==> src/rtl/fifo_rd_packer.sv <==
// fifo_rd_packer: read-side consumer of the async FIFO (rclk domain).
// Pops DW-bit entries and packs N of them into one N*DW-bit output word.
// A flush request pushes out a partial word with a lane-keep mask.
//
// Handshakes:
//   FIFO side: rdata is valid whenever rempty=0 (first-word-fall-through);
//   the head is consumed at the rclk edge where rinc=1.
//   Output side: the word transfers at the rclk edge where
//   out_valid && out_ready. While out_valid && !out_ready, out_data and
//   out_keep hold. out_valid never drops without a transfer.
module fifo_rd_packer #(
  parameter int DW = 8,
  parameter int N  = 4
) (
  input  logic            rclk,
  input  logic            rrst_n,
  input  logic            rempty,
  input  logic [DW-1:0]   rdata,
  output logic            rinc,
  input  logic            flush,
  output logic            out_valid,
  input  logic            out_ready,
  output logic [N*DW-1:0] out_data,
  output logic [N-1:0]    out_keep,
  output logic            busy
);

  localparam int CW = $clog2(N + 1);
  localparam logic [CW-1:0] CNT_FULL = CW'(N);

  logic [N*DW-1:0] r_acc;
  logic [CW-1:0]   r_cnt;
  logic            r_flush_pend;
  logic            r_out_valid;
  logic [N*DW-1:0] r_out_data;
  logic [N-1:0]    r_out_keep;

  logic            w_load_ok;
  logic            w_full_load;
  logic            w_partial_load;
  logic            w_pop;
  logic [CW-1:0]   w_lane;
  logic [N-1:0]    w_part_keep;
  logic [N*DW-1:0] w_acc_next;
  logic [CW-1:0]   w_cnt_next;
  logic            w_flush_pend_next;

  // The output register can take a new word when empty or being drained now.
  assign w_load_ok      = !r_out_valid || out_ready;
  assign w_full_load    = (r_cnt == CNT_FULL) && w_load_ok;
  assign w_partial_load = (r_cnt != '0) && (r_cnt != CNT_FULL) &&
                          (flush || r_flush_pend) && w_load_ok;

  // Pop only when a lane is free now or is freed by a full load this cycle.
  // A partial load suppresses the pop so the flushed word is exactly what was
  // accumulated. out_ready reaches rinc combinationally to keep 1 entry/clock.
  assign w_pop  = rrst_n && !rempty && !w_partial_load &&
                  ((r_cnt < CNT_FULL) || w_full_load);
  assign w_lane = w_full_load ? '0 : r_cnt;

  // Keep mask for a partial word: the lowest cnt lanes hold data.
  always_comb begin
    w_part_keep = '0;
    for (int k = 0; k < N; k++) begin
      if (k < int'(r_cnt)) w_part_keep[k] = 1'b1;
    end
  end

  // Next accumulator: cleared on any load so unused lanes read as zero, then
  // the popped entry lands in its lane.
  always_comb begin
    w_acc_next = r_acc;
    if (w_full_load || w_partial_load) w_acc_next = '0;
    if (w_pop) begin
      for (int k = 0; k < N; k++) begin
        if (int'(w_lane) == k) w_acc_next[k*DW +: DW] = rdata;
      end
    end
  end

  // Next lane count and flush-pending flag.
  always_comb begin
    w_cnt_next        = r_cnt;
    w_flush_pend_next = r_flush_pend;
    if (w_full_load || w_partial_load) begin
      w_cnt_next        = '0;
      w_flush_pend_next = 1'b0;
    end else if (flush && ((r_cnt != '0) || w_pop)) begin
      // Flush could not be served this cycle; remember it.
      w_flush_pend_next = 1'b1;
    end
    if (w_pop) w_cnt_next = w_cnt_next + CW'(1);
  end

  // Accumulator, lane counter and flush-pending state.
  always_ff @(posedge rclk or negedge rrst_n) begin
    if (!rrst_n) begin
      r_acc        <= '0;
      r_cnt        <= '0;
      r_flush_pend <= 1'b0;
    end else begin
      r_acc        <= w_acc_next;
      r_cnt        <= w_cnt_next;
      r_flush_pend <= w_flush_pend_next;
    end
  end

  // Output register: load full or partial word, else drop valid on accept.
  always_ff @(posedge rclk or negedge rrst_n) begin
    if (!rrst_n) begin
      r_out_valid <= 1'b0;
      r_out_data  <= '0;
      r_out_keep  <= '0;
    end else if (w_full_load) begin
      r_out_valid <= 1'b1;
      r_out_data  <= r_acc;
      r_out_keep  <= '1;
    end else if (w_partial_load) begin
      r_out_valid <= 1'b1;
      r_out_data  <= r_acc;
      r_out_keep  <= w_part_keep;
    end else if (out_ready) begin
      r_out_valid <= 1'b0;
    end
  end

  assign rinc      = w_pop;
  assign out_valid = r_out_valid;
  assign out_data  = r_out_data;
  assign out_keep  = r_out_keep;
  assign busy      = (r_cnt != '0) || r_out_valid || r_flush_pend;

endmodule
==> config.mk <==
export PLATFORM = ihp-sg13g2
export DESIGN_NAME = fifo_rd_packer
export DESIGN_NICKNAME = d
export VERILOG_FILES = /design/src/rtl/fifo_rd_packer.sv
export SDC_FILE = /design/constraint.sdc
export NUM_CORES = 1
export LEC_CHECK = 0
export BUFFER_PORTS_ARGS = -buffer_cell sg13g2_buf_2
export CORE_MARGIN = 20
export CORE_UTILIZATION = 53
export CTS_BUF_LIST = sg13g2_buf_4 sg13g2_buf_8
export DETAILED_ROUTE_END_ITERATION = 10
export GPL_ROUTABILITY_DRIVEN = 0
export PLACE_DENSITY = 0.75
export SLEW_MARGIN = 20
export SYNTH_ARGS = -nofsm -noshare
export SYNTH_HDL_FRONTEND = slang
export SYNTH_SLANG_ARGS = --single-unit
==> constraint.sdc <==
create_clock -name rclk -period 1.3 [get_ports rclk]
set_clock_uncertainty 0.1 [all_clocks]
set_input_delay 0.26 -clock rclk [delete_from_list [all_inputs] [get_ports rclk]]
set_output_delay 0.26 -clock rclk [all_outputs]
set_load 0.02 [all_outputs]
==> Yosys cells after proc, flatten, opt, wreduce, memory -nomap -nowiden <==
Index checks and enable logic that the tools add are counted.
{ "classes": {"n_addsub": 1, "multipliers": 0, "div": 0, "magnitude_cmp": 5, "n_eq_ne": 5, "n_shift": 0, "n_mux": 22, "bitwise_logic": 0, "n_reduce_logical": 23} }
{ "op_table": {"columns": ["cell", "count"], "rows": [
  ["32-bit two-way mux", 4],
  ["8-bit two-way mux", 4],
  ["3-bit == test, second input constant", 3],
  ["1-bit two-way mux", 9],
  ["3-bit two-way mux", 3],
  ["1-bit logical AND", 8],
  ["4-bit two-way mux", 2],
  ["1-bit logical OR", 7],
  ["1-bit by 3-bit < comparator with 1-bit output, first input constant", 2],
  ["2-bit by 3-bit < comparator with 1-bit output, first input constant", 2],
  ["3-bit nonzero test", 2],
  ["2-bit nonzero test", 2],
  ["3-bit by 1-bit adder with 3-bit output, second input constant", 1],
  ["3-bit by 2-bit == test with 1-bit output, second input constant", 1],
  ["1-bit logical NOT", 3],
  ["3-bit logical NOT", 1],
  ["3-bit < comparator, second input constant", 1],
  ["3-bit inequality test, second input constant", 1]
]} }
{ "word_totals": {"register_bits": 73, "latchBits": 0, "ram_bits": 0, "mem_bits_ro": 0, "inputBits": 13, "output_inout_bits": 39, "n_memories": 0} }

==> Logic depth before layout (Yosys ltp) <==
Gate-level depths: netlist (run 1).
{ "depth": {"ltp_word": 11, "depth_mapped": 8, "depth_no_buf": 4} }

==> Least setup slack after synthesis (run 1) <==
Ideal clock, no wire load.
{ "synth_path": {"path_kind": "reg-to-reg", "startpoint": "register r_cnt[0]", "endpoint": "register r_out_data[23] (netlist: out_data[23])", "setup_time_ps": 122, "arrival_ps": 968, "required_ps": 1078, "path_slack_ps": 110, "stages_incl_launch_ff": 7, "n_path_buf": 3, "cell_sequence": "dfrbpq_1 > or2_1 > a221oi_1 > buf_4 > buf_16 > buf_16 > mux2_1"} }
{ "synth_between": {"elab_chain_len": 5, "elab_cells_between_ends": 9, "cone_classes": "eq/ne: 2; mux: 1; reduce/logical: 6"} }
{ "synth_rtl": {"columns": ["element", "line", "rtl"], "rows": [
  ["start: declaration", "32", "logic [CW-1:0] r_cnt;"],
  ["start signal: assignment", "103", "r_cnt <= w_cnt_next;"],
  ["3-bit inequality test or 3-bit nonzero test (tied branches)", "51", "assign w_partial_load = (r_cnt != '0) && (r_cnt != CNT_FULL) &&"],
  ["1-bit logical AND (2 in series)", "51", null],
  ["1-bit logical AND", "52", "(flush || r_flush_pend) && w_load_ok;"],
  ["2-bit nonzero test (no source line)", null, null],
  ["end signal: assignment", "116", "r_out_data <= r_acc;"],
  ["end signal: assignment", "120", "r_out_data <= r_acc;"],
  ["end: declaration", "35", "logic [N*DW-1:0] r_out_data;"]
]} }
Several ways; a longest one is shown, not always the timed one.
A chain may end at the register's enable or synchronous reset.

==> Worst setup path after layout (run 1) <==
{ "layout_path": {"startpoint": "register r_flush_pend", "endpoint": "output port rinc"} }
{ "layout_between": {"elab_chain_len": 6} }
{ "layout_rtl": {"columns": ["element", "line", "rtl"], "rows": [
  ["start: declaration", "33", "logic r_flush_pend;"],
  ["start signal: assignment", "104", "r_flush_pend <= w_flush_pend_next;"],
  ["1-bit logical OR", "52", null],
  ["1-bit logical AND", "51", null],
  ["1-bit logical AND", "52", null],
  ["1-bit logical NOT", "57", "assign w_pop = rrst_n && !rempty && !w_partial_load &&"],
  ["1-bit logical AND (2 in series)", "57", null],
  ["end: declaration", "19", "output logic rinc,"]
]} }
No other way between the ends.

==> impl_metrics.csv, run 1 <==
group,metric,value,unit
setup_path,worst-setup-path-type,"reg2out",
placed_design,placement.io_buffers,51,
floorplanning,fp-row-count,26,
drt,route.detailed.drc,0,
drt,ant_nets,0,
drt,routedWlPerCell,27.45,um
global_routing,first_pass_grt_wire_length,15380,um
floorplanning,well_taps,0,
hold_path,hold_class,"in2reg",
floorplanning,die-width,144.3,um
setup_path,crit_path_start_kind,"flip-flop",
floorplanning,placeableCoreArea,10190,um^2
global_routing,globalRoute.totalOverflow,0,
yosys,postSynthNetCount,256,
yosys,syn_avg_cell_area,23.73,um^2
finish,multi_input_comb_area,1967,um^2
timing,final_critical_path_setup_slack,-0.08843,ns
timing,slew_headroom,0.9041,
finish,share_of_layout_cells_above_drive_strength_1,0.3415,
setup_path,worst_setup_end_kind,"primary output",
yosys,ys_ff_latch,73,
yosys,synth-warning-count,1,
timing,grt_setup_unrepaired,"yes",
power,power.density_cell_area,1100,nW/um^2
yosys,synth_cell_type_count,27,
clock_tree,cts_buffers,17,
finish,finalNonFillerCells,369,
drt,avgViaCountPerCell,6.011,
power,peakVddDrop,18020,uV
global_routing,grt_antenna_before_repair,0,
timing,timing.setup.tns,-3.480,ns
placed_design,number_of_placed_cells_counting_well_taps,321,
yosys,netlist_area,5766,um^2
status,run_status,"complete, but fails checks",
setup_path,timing.critical_path.required,0.94,ns
finish,filler_cell_count,425,
floorplanning,die_h,144.3,um
timing,timing_worst_slew_pin_value,0.2405,ns
power,leakage_dissipation,241.4,nW
yosys,netlist_top_cells_area,"sg13g2_dfrbpq_1 62%, sg13g2_mux2_1 18%, sg13g2_nor2b_1 3.8%",
timing,drv_slew,0,
status,violations_in_the_final_reports,"max-fanout violations, negative setup slack",
drt,metal4_wirelength,216,um
yosys,post-synth-top-area-cell,"sg13g2_dfrbpq_1",
clock_tree,cts_num_sinks,73,
drt,firstDrtPassIters,4,
timing,period_share,1.068,
global_routing,number_of_global_route_vias_before_repair,2317,
job,drv.max_cap_violation_count,0,
yosys,synthDominantCellAreaShare,0.6202,
floorplanning,fp.dieArea,20820,um^2
timing,finalSetupViolations,62,
floorplanning,ios,52,
floorplanning,start_util,0.5659,
clock_tree,later_pin_clock_latency_in_the_skew_report,0.33,ns
finish,nNetsFinal,377,
setup_path,cp_max_fo,3,
timing,timing.fmax,0.7202,GHz
clock_tree,clock_tree.htree_level_count,4,
placed_design,hpwl,7070,um
global_routing,grt_max_degree,17,
finish,area_delta_synth_final,27.53,%
yosys,synth_cells,243,
drt,metal3_routed_length,4156,um
drt,drt-metal2-wl,5757,um
finish,regArea,3582,um^2
timing,timing.final.hold_violations,0,
drt,finalWirelength,10130,um
yosys,ys_seq_area_frac,0.6202,
setup_path,cp_data_arrival_time,1.03,ns
clock_tree,clkSlewWorstSetupHoldPaths,0.03,ns
global_routing,grt.total_usage,0.06627,
timing,drv_fanout,1,
clock_tree,bufs_on_longest_clock_path,2,
drt,drt_iter0_drc,178,
clock_tree,clk_root_buffer_cell,"sg13g2_buf_4",
timing,post-route-min-period,1.388,ns
clock_tree,cts_tree,"done",
finish,num_antenna_cells,0,
drt,vias,2218,
cell families (layout without fill, tap and decap cells):
group | Yosys count | after routing | share of synthesized area
buf+inv | 19 | 145 | 0.05349
simple gates | 70 | 70 | 0.1070
compound gates | 24 | 24 | 0.04058
flops | 73 | 73 | 0.6202
xor+xnor | 1 | 1 | 0.002517
mux | 56 | 56 | 0.1762
routing by layer:
layer | part of all wire | vias to the layer above | GRT usage
Metal4 | 0.021 | 0 | 0
Metal3 | 0.41 | 42 | 0.1056
Metal5 | 0 | - | 0
Metal2 | 0.57 | 1033 | 0.1668
Metal1 | - | 1143 | -
sequential cells by signal, summed over array words and instances, names as in the netlist:
name,flops
out_data,32
out_valid,1
r_cnt,3
r_flush_pend,1
r_acc,32
out_keep,4
where the power goes:
group | switching, mW | internal, mW | total (mW)
clock | 0.592 | 0.942 | 1.53
combinational | 1.04 | 1.54 | 2.57
sequential | 0.194 | 3.79 | 3.98
Yosys cell counts (all sizes together):
library cell  instances
nand3                 3
nor2                  7
inv                   5
nor3                  2
a22oi                 2
nor2b                27
and3                  1
mux2                 56
nand4                 2
a21oi                 4
nand3b                1
nand2b                2
o21ai                15
buf                  14
or2                   5
xnor2                 1
nand2                19
and2                  1
dfrbpq               73
a21o                  2
a221oi                1
per-stage QoR:
stage	utilization	hold slack, ns	setup WS, ns	total power, mW	instance area, um^2
after floorplan	-	0.1722	0.1100	5.343	5766
after global placement	0.6243	0.1865	-0.01791	5.775	6361
after detailed placement	0.6243	0.1896	-0.04181	5.813	6361
after CTS	0.6814	0.01239	-0.07580	7.490	6944
after global routing	0.7217	0.003623	-0.1609	8.408	7354
final	0.7217	0.02721	-0.08843	8.089	7354
what timing repair did:
item,CTS,global route
hold buffers,0,0
hold endpoints to repair,0,0
setup buffers,13,16
endpoints found under the setup margin,10,64
gates resized for setup,12,43
pin swaps,4,8
cells in the final DEF (no fill, tap or decap), drive strengths merged:
cell type  synthesis  routed
inv                5      12
or2                5       5
and2               1       1
a22oi              2       2
buf               14     133
nor2b             27      27
nand3b             1       1
a21oi              4       4
a21o               2       2
nand2             19      19
nor2               7       7
nand2b             2       2
nand4              2       2
xnor2              1       1
nor3               2       2
nand3              3       3
mux2              56      56
dfrbpq            73      73
o21ai             15      15
and3               1       1
a221oi             1       1
worst paths after layout:
| kind | start | to | slack (ns) | cells past startpoint |
|---|---|---|---|---|
| worst min-delay path | flush | r_flush_pend | 0.03 | 3 |
| max in group asynchronous | rrst_n | r_acc[21] | 0.40 | 4 |
| worst max register to register | r_cnt[0] | r_acc[20] | -0.09 | 11 |
| worst max-delay path | r_flush_pend | rinc | -0.09 | 6 |
| worst min register to register | out_keep[3] | out_keep[3] | 0.20 | 2 |
| min in group asynchronous | rrst_n | r_acc[4] | 0.18 | 2 |
layout make-up:
cell class	instances	share of cell area
Clock buffer	17	0.05329
Clock inverter	7	0.005181
Inverter	5	0.003701
Multi-Input combinational cell	151	0.2675
Sequential cell	73	0.4870
Timing Repair Buffer	116	0.1833
critical path, stage by stage (launching register included):
cell	delay (ns)
sg13g2_dfrbpq_2	0.19
sg13g2_nor2_2	0.08
sg13g2_buf_2	0.10
sg13g2_nor3_2	0.04
sg13g2_o21ai_1	0.08
sg13g2_and2_1	0.13
sg13g2_buf_8	0.08
Power figures use the tool's default switching activity.
==> run 2: changes to the inputs <==
==> constraint.sdc (replaced) <==
create_clock -name rclk -period 1.3 [get_ports rclk]
set_clock_uncertainty 0.1 [all_clocks]
set_input_delay 0 -clock rclk [delete_from_list [all_inputs] [get_ports rclk]]
set_output_delay 0 -clock rclk [all_outputs]
set_load 0.02 [all_outputs]
==> impl_metrics.csv, run 2 (synthesis results as in run 1) <==
group,metric,value,unit
drt,vias,2088,
floorplanning,ios,52,
timing,timing_worst_slew_pin_value,0.2246,ns
timing,timing.final.hold_violations,0,
clock_tree,cts_tree,"done",
setup_path,critical_path.slowest_cell,"sg13g2_dfrbpq_1",
floorplanning,fp.dieArea,20820,um^2
finish,postLayoutCoreUtil,0.6848,
clock_tree,clk_root_buffer_cell,"sg13g2_buf_4",
global_routing,number_of_global_route_vias_before_repair,2263,
power,leakage_dissipation,254.5,nW
clock_tree,bufs_on_longest_clock_path,2,
setup_path,crit_chain,"nor2_1, or2_1, nand4_1, buf_2, mux2_1",
setup_path,timing.critical_path.required,1.41,ns
placed_design,placement.io_buffers,51,
clock_tree,later_pin_clock_latency_in_the_skew_report,0.33,ns
setup_path,worst_setup_end_kind,"flip-flop",
drt,firstDrtPassIters,4,
floorplanning,placeableCoreArea,10190,um^2
floorplanning,die-width,144.3,um
global_routing,grt_max_degree,17,
status,run_status,"complete, but fails checks",
clock_tree,clock_tree.htree_level_count,4,
finish,share_of_layout_cells_above_drive_strength_1,0.2542,
drt,ant_nets,0,
global_routing,grt_antenna_before_repair,0,
finish,filler_cell_count,445,
power,swShare,0.2234,
timing,period_share,0.9617,
floorplanning,start_util,0.5659,
setup_path,worst-setup-path-type,"reg2reg",
clock_tree,cts_buffers,17,
power,peakVddDrop,11190,uV
job,drv.max_cap_violation_count,0,
drt,avgViaCountPerCell,5.832,
floorplanning,well_taps,0,
timing,drv_fanout,1,
finish,commonest_non_fill_non_tap_cells_in_the_layout,"71 x sg13g2_dfrbpq_1, 60 x sg13g2_buf_2, 56 x sg13g2_mux2_1",
setup_path,timing.rr.start,"r_flush_pend",
power,sw_pwr,1.636,mW
hold_path,holdCritStartpoint,"rdata[7]",
timing,drv_slew,0,
finish,nNetsFinal,366,
power,power.combinational.fraction,0.248,
power,p_seq_frac,0.543,
global_routing,first_pass_grt_wire_length,14930,um
floorplanning,fp-row-count,26,
timing,slew_headroom,0.9104,
drt,route.detailed.drc,0,
hold_path,hold_class,"in2reg",
timing,timing.fmax,0.7998,GHz
status,violations_in_the_final_reports,"max-fanout violations",
drt,drt_iter0_drc,111,
timing,timing.setup.tns,0,ns
setup_path,crit_buf_inv,1,
power,power.clock.fraction,0.209,
setup_path,crit_path_start_kind,"flip-flop",
timing,post-route-min-period,1.250,ns
drt,routedWlPerCell,26.88,um
power,power.internal,5.686,mW
floorplanning,die_h,144.3,um
setup_path,setup.worst_path.start,"r_flush_pend",
setup_path,critPathTopFamily,"simple AND/OR/NAND/NOR gates",
clock_tree,cts_num_sinks,73,
timing,finalSetupViolations,0,
finish,area_delta_synth_final,21.02,%
finish,num_antenna_cells,0,
drt,finalWirelength,9624,um
setup_path,cp_data_arrival_time,1.36,ns
placed_design,hpwl,7035,um
clock_tree,clkSlewWorstSetupHoldPaths,0.03,ns
global_routing,globalRoute.totalOverflow,0,
power,power.density_cell_area,1049,nW/um^2
setup_path,cp_max_fo,8,
global_routing,grt.total_usage,0.06490,
setup_path,worst_path_largest_cell_delay,0.19,ns
finish,mostFrequentLayoutCell,"sg13g2_dfrbpq_1",
run 2: cell count changes in the layout (fill, tap and decap cells not counted), sizes merged:
cell	change
dlygate4sd2	+1
dlygate4sd3	+13
buf	-25
run 2: metal layers:
layer   global-route usage  up-vias  routed length [um]
Metal1                   -     1108                   -
Metal2              0.1616      959                5279
Metal3              0.1039       21                4224
Metal4            0.001096        0                 119
Metal5                   0        -                   0
run 2: power by group through the flow:
stage | combinational (mW) | sequential, mW | clock (mW)
2_1_floorplan | 1.23 | 4.12 | 0
3_3_place_gp | 1.62 | 3.99 | 0
3_5_place_dp | 1.64 | 4.01 | 0
4_1_cts | 1.72 | 3.97 | 1.55
5_1_grt | 1.96 | 4.01 | 1.63
6_report | 1.82 | 3.98 | 1.53
run 2: metrics by stage:
| step | hold WS, ns | cells | area (um^2) | worst slack [ns] | power (mW) |
|---|---|---|---|---|---|
| detailed placement | 0.09497 | 313 | 6205 | 0.02172 | 5.644 |
| floorplan | -0.004433 | 243 | 5766 | 0.1100 | 5.343 |
| global route | 0.1415 | 358 | 6978 | -0.0001892 | 7.601 |
| CTS | 0.1386 | 351 | 6878 | 0.01167 | 7.242 |
| global placement | 0.09462 | 313 | 6205 | 0.04190 | 5.611 |
| finish | 0.1474 | 358 | 6978 | 0.04973 | 7.322 |
run 2: tightest hold or removal path, cell delays in order:
cell and delay, ns:
sg13g2_dlygate4sd3_1 0.36, sg13g2_buf_2 0.10, sg13g2_nand2_1 0.04, sg13g2_o21ai_1 0.04
run 2: what timing repair did:
| item | 4_1_cts | 5_1_grt |
|---|---|---|
| setup endpoints to repair | 1 | 53 |
| endpoints found under the hold margin | 42 | 0 |
| pin swaps | 1 | 1 |
| setup buffers | 0 | 7 |
| resized for setup | 4 | 12 |
| hold buffers | 14 | 0 |
run 2: path summary, 6_finish.rpt:
check,end,slack (ns),depth (start not counted)
min reg2reg,out_keep[1],0.20,2
max in group asynchronous,r_acc[21],0.32,5
max,r_acc[8],0.05,5
min in group asynchronous,r_cnt[1],0.25,3
max reg2reg,r_acc[8],0.05,5
min,r_acc[7],0.15,4
run 2: area by class of cell:
type,instances,area [um^2],share of cell area
Timing Repair Buffer,105,1049,0.1503
Clock buffer,17,391.9,0.05616
Clock inverter,7,38.10,0.005460
Inverter,5,27.22,0.003900
Sequential cell,73,3580,0.5130
Multi-Input combinational cell,151,1892,0.2712
